<file path="src/rtl/x448_scalar_loader.sv">
// x448_scalar_loader
// Collects a 448-bit X448 scalar from a little-endian W-bit word stream,
// conditions it for the scalar-multiplication core and presents it over a
// valid/ready request handshake. Malformed frames raise a one-cycle err pulse
// and are discarded.
//
// Build option: define X448_SCALAR_CLAMP_EN to apply RFC 7748 clamping
// (bits 1:0 cleared, bit 447 set). Without it the scalar is loaded raw and
// any frame whose bit 447 is 0 is rejected as an error.
module x448_scalar_loader #(
  parameter int W  = 32,
  parameter int NW = 448 / W
) (
  input  logic           clk,
  input  logic           rst,
  input  logic [W-1:0]   in_data,
  input  logic           in_valid,
  input  logic           in_last,
  output logic           in_ready,
  output logic [447:0]   K,
  output logic           req_valid,
  input  logic           req_ready,
  input  logic           req_busy,
  output logic           err
);

  localparam int CNT_W = (NW > 1) ? $clog2(NW) : 1;
  localparam logic [CNT_W-1:0] CNT_LAST = CNT_W'(NW - 1);

  typedef enum logic [1:0] {
    FILL  = 2'd0,
    SKIP  = 2'd1,
    ISSUE = 2'd2
  } state_t;

  state_t             state;
  state_t             state_next;
  logic [CNT_W-1:0]   cnt;
  logic [CNT_W-1:0]   cnt_next;
  logic               err_next;
  logic               req_valid_next;
  logic               k_load;

  // Only the upper 448-W bits of the shift register are ever read back: the
  // lowest word is shifted out on the same edge the final word arrives.
  logic [447:W]       sh;
  logic [447:0]       frame_word;
  logic [447:0]       k_value;
  logic               frame_ok;
  logic               accept;
  logic               last_slot;

`ifdef X448_SCALAR_CLAMP_EN
  // RFC 7748 clamp: the core relies on the MSB being set.
  function automatic logic [447:0] clamp(input logic [447:0] x);
    logic [447:0] r;
    r        = x;
    r[1:0]   = 2'b00;
    r[447]   = 1'b1;
    return r;
  endfunction

  assign k_value  = clamp(frame_word);
  assign frame_ok = 1'b1;
`else
  // Raw load: a scalar without its MSB set would violate the core's
  // precondition, so such a frame is refused instead of issued.
  assign k_value  = frame_word;
  assign frame_ok = frame_word[447];
`endif

  // The scalar as it would look after shifting in the current word.
  assign frame_word = {in_data, sh};

  assign in_ready  = !rst && (state == FILL || state == SKIP);
  assign accept    = in_valid && in_ready;
  assign last_slot = (cnt == CNT_LAST);

  // Next-state, counter and pulse decisions for the frame FSM.
  always_comb begin
    state_next     = state;
    cnt_next       = cnt;
    err_next       = 1'b0;
    req_valid_next = 1'b0;
    k_load         = 1'b0;

    case (state)
      FILL: begin
        if (accept) begin
          if (in_last) begin
            cnt_next = '0;
            if (last_slot && frame_ok) begin
              k_load     = 1'b1;
              state_next = ISSUE;
            end else begin
              // Short frame, or a full frame that failed the MSB check.
              err_next = 1'b1;
            end
          end else if (last_slot) begin
            // Too many words: flag once, then drain to the frame end.
            err_next   = 1'b1;
            cnt_next   = '0;
            state_next = SKIP;
          end else begin
            cnt_next = cnt + CNT_W'(1);
          end
        end
      end

      SKIP: begin
        if (accept && in_last) begin
          state_next = FILL;
        end
      end

      ISSUE: begin
        if (req_valid && req_ready) begin
          state_next = FILL;
        end else begin
          // Hold off the request while the core is still computing.
          req_valid_next = !req_busy;
        end
      end

      default: begin
        state_next = FILL;
        cnt_next   = '0;
      end
    endcase
  end

  // FSM state register.
  always_ff @(posedge clk) begin
    if (rst) begin
      state <= FILL;
    end else begin
      state <= state_next;
    end
  end

  // Control registers: word counter, error pulse and request valid.
  always_ff @(posedge clk) begin
    if (rst) begin
      cnt       <= '0;
      err       <= 1'b0;
      req_valid <= 1'b0;
    end else begin
      cnt       <= cnt_next;
      err       <= err_next;
      req_valid <= req_valid_next;
    end
  end

  // Word shift register; only words of a live frame are shifted in.
  always_ff @(posedge clk) begin
    if (accept && state == FILL) begin
      sh <= frame_word[447:W];
    end
  end

  // Output scalar: holds until the next accepted complete frame.
  always_ff @(posedge clk) begin
    if (rst) begin
      K <= '0;
    end else if (k_load) begin
      K <= k_value;
    end
  end

endmodule

</file>
<file path="config.mk">
export PLATFORM = ihp-sg13g2
export DESIGN_NAME = x448_scalar_loader
export DESIGN_NICKNAME = d
export VERILOG_FILES = /design/src/rtl/x448_scalar_loader.sv
export SDC_FILE = /design/constraint.sdc
export NUM_CORES = 1
export LEC_CHECK = 0
export BUFFER_PORTS_ARGS = -buffer_cell sg13g2_buf_2
export CAP_MARGIN = 25
export CORE_ASPECT_RATIO = 1.75
export CORE_MARGIN = 20
export CORE_UTILIZATION = 35
export DETAILED_ROUTE_END_ITERATION = 7
export PLACE_DENSITY_LB_ADDON = 0.2
export SYNTH_ARGS = -nofsm -noshare
export SYNTH_HDL_FRONTEND = slang
export SYNTH_SLANG_ARGS = --single-unit
</file>
<file path="constraint.sdc">
create_clock -name clk -period 1.3 [get_ports clk]
set_input_delay 0.13 -clock clk [delete_from_list [all_inputs] [get_ports clk]]
set_output_delay 0.13 -clock clk [all_outputs]
set_load 0.05 [all_outputs]
</file>
==> impl_results.md, run 1 <==
* Status: complete, but fails checks
* Violated checks: fanout limit, setup timing
* Core ar. at 0.200 mm^2
* CTS root buf: buf_16
* RD Place Congestion at 0.559
* PD cells at ~810 mW/mm^2
* Crit path top cell by count: buf_2
* CTS tree: done
* Die width at 380 um
* Initial Util at a little over a third
* Post-DP Area at 0.0825 mm^2
* Fin crit share at 105%
* P&R area growth vs syn at 31.7%
* Synth warn at 1
* ANT nets after route at 0
* Sum of negative setup slack at -2090 ps
* Pre-antenna DRT Iters at 4
* Number of antenna violations at the first check in global routing at 0
* WP data arrival at 1620 ps
* Most frequent cell after synthesis: nor2b_1
* Pre-CTS WS at -387 ps
* Hpwl dp at about 100000 um
* Metal2 Routed Length at approximately 70000 um
* Layout cell share with drive strength beyond 1 at 18.6%
* Peak supply drop at 15.0 mV
* Fmax at 729 MHz
* Mapped Cells at 2885
* Layout net count at around 4700
* # clock sinks at between 800 and 900
* # fillers at 11300
* Final setup violation count at 147
* Worst Path Buf+Inv at 7
* Grt total ovfl at 0
* Max-fanout violation count at 1
* Compound-cell area share of the yosys netlist at 0.194%
* Metal4 Wirelength at 371 um
* Worst-path clk slew at 30 ps
* Die area at 0.242 mm^2
* # IOs at about 490
* Largest area contributor in the netlist: dfrbpq_1
* Hold Vio Cnt, Final at 0
* Die height at 636 um
* Post-synthesis mux area share at 22.1%
* Synth unique cells at 26
* Global-route wire length before repair at just under 200000 um
* Pins Over Slew Limit at 0
* Slew HR at between 80% and 90%
* Critical Path, Cell by Cell: dlygate4sd3_1 > buf_2 > buf_2 > buf_8 > buf_2 > buf_2 > nor4_1 > dlygate4sd3_1
* Critical Path RT at 1550 ps
* Port Buffers at 488
* Post-Syn Area at 0.0710 mm^2
* Vias after detailed routing at 22800
* CP Capture Type: flop
* Delay-heaviest family, CP: buffers and inverters
* Avg Cell Area, Syn at about 25 um^2
* WL Metal3 at 62100 um
* DR vias/cell at 4.89
* 1st-iter DRT viols at 735
* Largest net degree at the start of global routing at 17
* Worst Slack Setup Final at -71.2 ps
* Final WL at 133000 um
* Clk buf depth at 3
* Slowest CP cell: dlygate4sd3_1
* Post-synthesis sequential area ratio at 60.2%
* Largest family of logic cells by synthesized area: multiplexers
* Worst Hold Class: input port to flop
* Power, Total at around 76 mW
* Well Taps at 0
* Vias in the first global route at about 26000
* Drt wl/cell at about 29 um
* Layout Skew at 25.4 ps
* Max cap viols at 0
* Drt drc at 0
* Overall Global Routing Usage at 7.11%
* Setup CP Type: input port to flop
* Worst-Skew Late Latency at 380 ps
* CP peak stage delay at 400 ps
* Clock period minus worst slack at 1370 ps
* Xor/xnor share of the synthesized area at 0%
* Top post-synthesis cells by count: nor2b_1 (896), dfrbpq_1 (872), mux2_1 (863)
* Synth Flop Type: dfrbpq_1
* CTS H-Tree Depth at 4
* Simple-gate share of the synthesized area at 11.8%
* Worst-path fanout max at 8
* Synth top area share at 60.2%
* Top cells by area, synth: dfrbpq_1 (60%), mux2_1 (22%), nor2b_1 (11%)
* Diode count at 0
* Startpoint Class: input port
* Layout Utilization at between 40 and 50%
* Unrepaired setup endpoints after global routing: true
* Worst slew pin tran at 258 ps
* Final Cell Area at 0.0935 mm^2
* #FFs+latches synth at between 800 and 900
* P_leak at 7440 nW
* CTS buffer count at 126
* Row count at around 160
* Top routing layer in use: Metal4
## power by group
group / internal (mW) / total, mW / switching, mW
combinational: 5.15 / 6.98 / 1.83
clock: 14.4 / 22.3 / 7.88
sequential: 43.6 / 46.5 / 2.90
total: 63.2 / 75.8 / 12.6
## worst paths after layout
path	start	endpoint	slack (ps)	cells past startpoint
setup / recovery	rst	state[0]	-70	8
setup reg to reg	state[0]	K[183]	10	9
hold / removal	in_valid	K[286]	280	6
hold reg to reg	K[447]	K[447]	290	2
## placed cells by master (no fill, tap or decap), types with 3 or more instances in the layout
| master | synthesis | layout |
|---|---|---|
| a21oi_1 | 5 | 5 |
| buf_1 | 90 | 213 |
| buf_16 | 51 | 248 |
| buf_2 | 22 | 521 |
| buf_4 | 20 | 13 |
| buf_8 | 24 | 77 |
| dfrbpq_1 | 872 | 872 |
| dlygate4sd3_1 | 0 | 39 |
| mux2_1 | 863 | 863 |
| nor2_1 | 4 | 3 |
| nor2b_1 | 896 | 896 |
| nor3_1 | 7 | 5 |
| nor4_1 | 3 | 3 |
| o21ai_1 | 5 | 5 |
| tiehi | 1 | 872 |
## logic make-up (layout without fill, tap and decap cells)
group           after synthesis  in the layout
mux                         863            863
simple gates                925            925
compound gates               14             14
other cells                   1            872
flops                       872            872
buf+inv                     210           1114
## routing by layer
layer / up-vias / track usage (%)
Metal5: - / 0
Metal4: 0 / 0.0462
Metal3: 58 / 12.1
Metal2: 9657 / 16.7
Metal1: 13100 / -
## flip-flops by register name (all words and copies together), names as in the netlist
register and count:
state 2, sh 416, cnt 4, err 1, K 448, req_valid 1
## worst register-to-register path: stages (launching register included)
cell	delay, ps
dfrbpq_1	170
nand2b_2	110
nor3_2	110
and2_2	190
buf_16	100
buf_16	80
buf_1	90
buf_8	90
buf_8	70
mux2_1	140
## cell type report
type                            instances  area (um^2)  area share (%)
Sequential cell                       872        42700            45.7
Tie cell                              872         6330            6.77
Clock buffer                          129         5850            6.26
Multi-Input combinational cell       1802        24200            25.9
Timing Repair Buffer                  982        14300            15.3
Inverter                                3         18.1          0.0194
## per-stage QoR
stage | cells | hold slack, ps
floorplan | 3756 | 247
global placement | 4415 | 282
global route | 4660 | 159
detailed placement | 4422 | 280
CTS | 4646 | 161
finish | 4660 | 284
## timing repair
| action | CTS | global route |
|---|---|---|
| setup endpoints to repair | 764 | 763 |
| pin swaps | 2 | 4 |
| resized for setup | 221 | 86 |
| hold buffers | 39 | 0 |
| setup buffers | 60 | 34 |
| hold endpoints to repair | 67 | 0 |
Power figures use the tool's default switching activity.
==> run 2: changes to the inputs <==
- ABC_AREA: default -> 1
- CORE_UTILIZATION: 35 -> 51
- CTS_CLUSTER_SIZE: default -> 7
==> impl_results.md, run 2 <==
* Largest registers: K (448), sh (416), cnt (4)
* RD Place Congestion at 0.578
* Register-to-Register Path Depth at 10
* Critical Path, Cell by Cell: nor2_2 > nand2_2 > nor2_2 > nand2_2 > inv_8 > buf_4 > buf_8 > buf_1 > o21ai_1 > a21oi_1
* Most frequent cell after synthesis: dfrbpq_1
* Worst hold slack at ~130 ps
* Max reg flops at 448
* CP Capture Type: flop
* Fin crit share at between 90% and 100%
* Largest net degree at the start of global routing at 17
* Power, Total at 76.6 mW
* Drt wl/cell at 27.6 um
* Commonest non-fill, non-tap cells in the layout: tiehi (872), dfrbpq_1 (870), o21ai_1 (868)
* Synth unique cells at 23
* Peak supply drop at 31.1 mV
* Initial Util at 51.6%
* Mapped Cells at between 3000 and 4000
* Hold Path End: state[0]
* 1st-iter DRT viols at 1512
* Pre-CTS WS at -173 ps
* Core ar. at ~0.13 mm^2
* Synth warn at 1
* P&R area growth vs syn at 31.3%
* Synth Flop Type: dfrbpq_1
* # clock sinks at 872
* CTS root buf: buf_16
* Vias in the first global route at 27300
* Worst slew pin tran at 310 ps
* Psw at 13.6 mW
* Slowest CP cell: dfrbpq_2
* Status: complete, but fails checks
* Violated checks: fanout limit
* DR vias/cell at 5.28
* Startpoint Class: flop
* Vias after detailed routing at 27400
* ANT nets after route at 0
* Diode count at 0
* Synth top area share at around two thirds
* Seq pwr share at 56.3%
* WP data arrival at 1520 ps
* Worst Hold Class: input port to flop
* Drt drc at 0
* Layout net count at 5233
* Fmax at a little under 800 MHz
* Layout Skew at 6.20 ps
* Worst reg2reg startpoint: state[1]
* Clk buf depth at 4
* CTS tree: done
* Most common cell after layout, fill and taps aside: tiehi
* Post-synthesis sequential area ratio at 65.2%
* Comb pwr share at under 10%
* Hold Vio Cnt, Final at 0
* Worst-path fanout max at 8
* Top cells by area, synth: dfrbpq_1 (65%), o21ai_1 (12%), a21oi_1 (6.0%)
* Post-Layout Cell Count at approximately 5200
* Worst-Skew Late Latency at 390 ps
* Die area at 0.160 mm^2
* P_leak at 3200 nW
* Critical Path RT at 1560 ps
* Post-Syn Area at 0.0655 mm^2
* Global-route wire length before repair at 208000 um
* CTS H-Tree Depth at 5
* Well Taps at 0
* Max cap viols at 0
* Die width at ~310 um
* Post-DP Area at approximately 0.077 mm^2
* Critical R2R Capture: K[100]
* Hold Startpoint: in_valid
* CTS buffer count at roughly 170
* Slew HR at 87.6%
* Layout cell share with drive strength beyond 1 at 18.7%
* Layout Utilization at between 60% and 70%
* Hpwl dp at 115000 um
* Worst Slack Setup Final at 37.0 ps
* PD cells at 890 mW/mm^2
* Grt total ovfl at 0
* Biggest register: K
* Row count at between 100 and 150
* Hold Path Depth at 5
* Pre-antenna DRT Iters at 5
* Unrepaired setup endpoints after global routing: true
* Pins Over Slew Limit at 0
* Number of antenna violations at the first check in global routing at 0
* Placed Instances at 4972
* Top post-synthesis cells by count: dfrbpq_1 (872), o21ai_1 (868), inv_1 (455)
* R2R setup slack at about 37 ps
* CP peak stage delay at 190 ps
* Final Cell Area at 0.0861 mm^2
* Clock power share at 37.3%
* # IOs at 489
* #FFs+latches synth at 872
* Die height at 514 um
* Clock period minus worst slack at 1260 ps
* Final setup violation count at 0
* Largest area contributor in the netlist: dfrbpq_1
* Final WL at 143000 um
* Worst-path clk slew at 20 ps
* Int Pwr at ~63 mW
* Port Buffers at between 400 and 500
* Max-fanout violation count at 1
* Sw Share at 17.8%
* Sum of negative setup slack at 0 ps
* Avg Cell Area, Syn at 19.5 um^2
* Setup CP Type: flop to flop
* Overall Global Routing Usage at 11.4%
run 2: power by group through the flow:
| stage | logic [mW] | registers (mW) | clock network [mW] |
|---|---|---|---|
| 6_report | 4.90 | 43.1 | 28.6 |
| 5_1_grt | 5.61 | 43.4 | 29.8 |
| 3_3_place_gp | 4.64 | 43.3 | 0 |
| 3_5_place_dp | 4.72 | 43.4 | 0 |
| 4_1_cts | 4.88 | 43.1 | 28.7 |
| 2_1_floorplan | 3.35 | 42.5 | 0 |
run 2: how the worst max path moves through the flow:
stage	from	endpoint	slack (ps)	cells past startpoint
floorplan	state[1]	K[424]	30	12
global placement	rst	sh[310]	-40	9
detailed placement	cnt[2]	K[210]	-170	12
CTS	state[1]	K[200]	-10	11
global route	cnt[1]	state[0]	-90	15
finish	state[1]	K[100]	40	10
run 2: cells by family (layout without fill, tap and decap cells):
logic type	Yosys count	in the layout	share of synthesized area (%)
and+or+nand+nor	453	453	5.11
AOI/OAI and AO/OA	1323	1323	18.5
buffers and inverters	708	1676	11.2
xor gates and xnor gates	1	1	0.0222
other	1	872	0.0111
DFF	872	872	65.2
run 2: final cells by class:
type                       count  area, um^2
multi-input combinational   1777       15500
clock buffer                 178        8050
fill                        5843       40800
sequential                   872       42700
inverter                     458        2510
tie                          872        6330
timing repair buffer        1040       10900
run 2: timing repair:
item,4_1_cts,5_1_grt
pin swaps,0,4
endpoints found under the hold margin,72,0
endpoints found under the setup margin,205,383
setup buffers,1,10
gates resized for setup,21,97
hold buffers,36,0
run 2: worst max-delay path: cells and delay by family, from the launching register on:
family / cells / cell delay [ps]
compound gates: 2 / 170
buf+inv: 4 / 440
simple gates: 4 / 330
flops: 1 / 190
run 2: per-layer routing:
metal	GRT usage, %	routed length [um]
Metal3	16.5	58400
Metal4	0.0554	3890
Metal5	0	3
Metal2	30.3	80900
==> run 3: changes to the inputs <==
- CORE_UTILIZATION: 51 -> 53
- clock period: 1.3 -> 1.2 ns (I/O delays scaled with it)
==> impl_results.md, run 3 (synthesis results as in run 2) <==
* Hold Path End: req_valid
* Critical Path, Cell by Cell: dlygate4sd3_1 > buf_2 > nor2_2 > nand2_2 > nor2_2 > nand2_2 > inv_4 > buf_16 > buf_16 > buf_1 > o21ai_1 > a21oi_1
* P_leak at 2870 nW
* Worst-Skew Late Latency at 400 ps
* Diode count at 0
* CTS tree: done
* Clock period minus worst slack at 1270 ps
* Overall Global Routing Usage at 12.0%
* Hold Vio Cnt, Final at 0
* Multi-input logic area at 0.0155 mm^2
* Max cap viols at 0
* Sequential cell area at between 0.04 and 0.05 mm^2
* Row count at roughly 120
* Psw at 15.0 mW
* Seq pwr share at a little under three fifths
* Violated checks: fanout limit, setup timing
* Critical R2R Capture: K[109]
* Max-fanout violation count at 1
* 1st-iter DRT viols at 1471
* Fmax at 789 MHz
* Worst Hold Class: input port to flop
* Core ar. at 0.122 mm^2
* Worst slew pin tran at 324 ps
* Setup CP Type: input port to flop
* DR vias/cell at 5.34
* Final WL at 149000 um
* Layout net count at 5267
* Global-route wire length before repair at 212000 um
* Drt wl/cell at around 28 um
* Slowest CP cell: dlygate4sd3_1
* RD Place Congestion at 0.584
* Hold Startpoint: req_ready
* Port Buffers at 488
* Layout Skew at approximately 11 ps
* Hpwl dp at 115000 um
* Clk buf depth at 4
* Initial Util at a little over half
* Die width at slightly above 300 um
* Power, Total at ~83 mW
* Worst Slack Setup Final at -67.7 ps
* Slew HR at 87.1%
* Clock power share at roughly 37%
* Startpoint Class: input port
* CP peak stage delay at 390 ps
* CTS buffer count at 174
* Largest registers: K (448), sh (416), cnt (4)
* Vias after detailed routing at 28000
* Commonest non-fill, non-tap cells in the layout: tiehi (872), dfrbpq_1 (869), o21ai_1 (868)
* Unrepaired setup endpoints after global routing: true
* Die area at roughly 0.15 mm^2
* Sum of negative setup slack at -745 ps
* Most common cell after layout, fill and taps aside: tiehi
* Pins Over Slew Limit at 0
* WP data arrival at approximately 1500 ps
* PD cells at 931 mW/mm^2
* # IOs at ~500
* Die height at 505 um
* Fin crit share at 106%
* Status: complete, but fails checks
* Worst-path fanout max at 8
* Well Taps at 0
* ANT nets after route at 0
* Register-to-Register Path Depth at 12
* Max reg flops at 448
* Hold Path Depth at 4
* Critical Path RT at 1460 ps
* CTS H-Tree Depth at 5
* Grt total ovfl at 0
* Final setup violation count at 43
* Comb pwr share at under 10%
* CTS root buf: buf_16
* CP Capture Type: flop
* P&R area growth vs syn at 36.7%
* Int Pwr at 68.4 mW
* Post-Layout Cell Count at between 5000 and 6000
* Worst reg2reg startpoint: cnt[1]
* Placed Instances at 4972
* R2R setup slack at -50 ps
* Worst hold slack at 67.6 ps
* Number of antenna violations at the first check in global routing at 1
* Biggest register: K
* Sw Share at a little under a fifth
* Critical path origin: rst
* # clock sinks at 872
* Pre-antenna DRT Iters at 5
* Largest net degree at the start of global routing at 17
* Peak supply drop at 25.2 mV
* Drt drc at 0
* Worst-path clk slew at 20 ps
* Layout cell share with drive strength beyond 1 at 20.5%
* Vias in the first global route at 27700
* # fillers at 5057
[run 3: cell types whose count changed in the layout (fill, tap and decap cells not counted), moves of 6 or more]
| cell | change |
|---|---|
| buf_8 | +56 |
| buf_1 | -58 |
| a21oi_2 | +6 |
| buf_2 | -13 |
| buf_16 | +64 |
| a21oi_1 | -6 |
| buf_4 | -14 |
[run 3: metrics by stage]
| stage | util (%) | setup slack [ps] | area [um^2] |
|---|---|---|---|
| 6_report | 73.1 | -67.7 | 89500 |
| 5_1_grt | 73.1 | -141 | 89500 |
| 4_1_cts | 71.6 | -41.7 | 87700 |
| 3_5_place_dp | 64.0 | -361 | 78300 |
| 3_3_place_gp | 63.9 | -48.4 | 78300 |
| 2_1_floorplan | - | -53.5 | 71900 |
[run 3: layout make-up]
class	count	area share (%)
flip-flops and latches	872	47.7
tie cells	872	7.07
clock buffers	178	8.99
multi-input cells	1777	17.4
inverters	458	2.79
repair buffers	1074	16.1
[run 3: worst max path at each step]
stage	endpoint	slack (ps)	depth (start not counted)
after floorplan	K[424]	-50	12
after global placement	K[189]	-50	11
after detailed placement	K[22]	-360	13
after CTS	K[172]	-40	14
after global routing	K[109]	-140	12
final	K[109]	-70	12
[run 3: layer usage]
layer	up-vias	wire, um	track usage, %
Metal4	0	5210	0.458
Metal5	-	0	0
Metal1	14700	-	-
Metal3	619	60000	17.5
Metal2	12700	83500	31.6
[run 3: worst max-delay path, delay by kind of cell]
family,cells,cell delay [ps]
AOI/OAI and AO/OA,2,230
buffers and inverters,6,870
and+or+nand+nor,4,290
[run 3: power groups by stage]
stage	logic (mW)	registers (mW)	clock network, mW
final	5.69	46.7	31.0
after global routing	6.47	47.0	32.1
after CTS	5.62	46.7	31.0
after detailed placement	5.43	47.0	0
after global placement	5.33	46.9	0
after floorplan	3.63	46.1	0
[run 3: repair_timing]
action | in CTS | in global routing
setup buffers | 15 | 32
pin swaps | 4 | 23
endpoints found under the setup margin | 160 | 464
endpoints found under the hold margin | 66 | 0
hold buffers | 35 | 0
gates resized for setup | 73 | 158
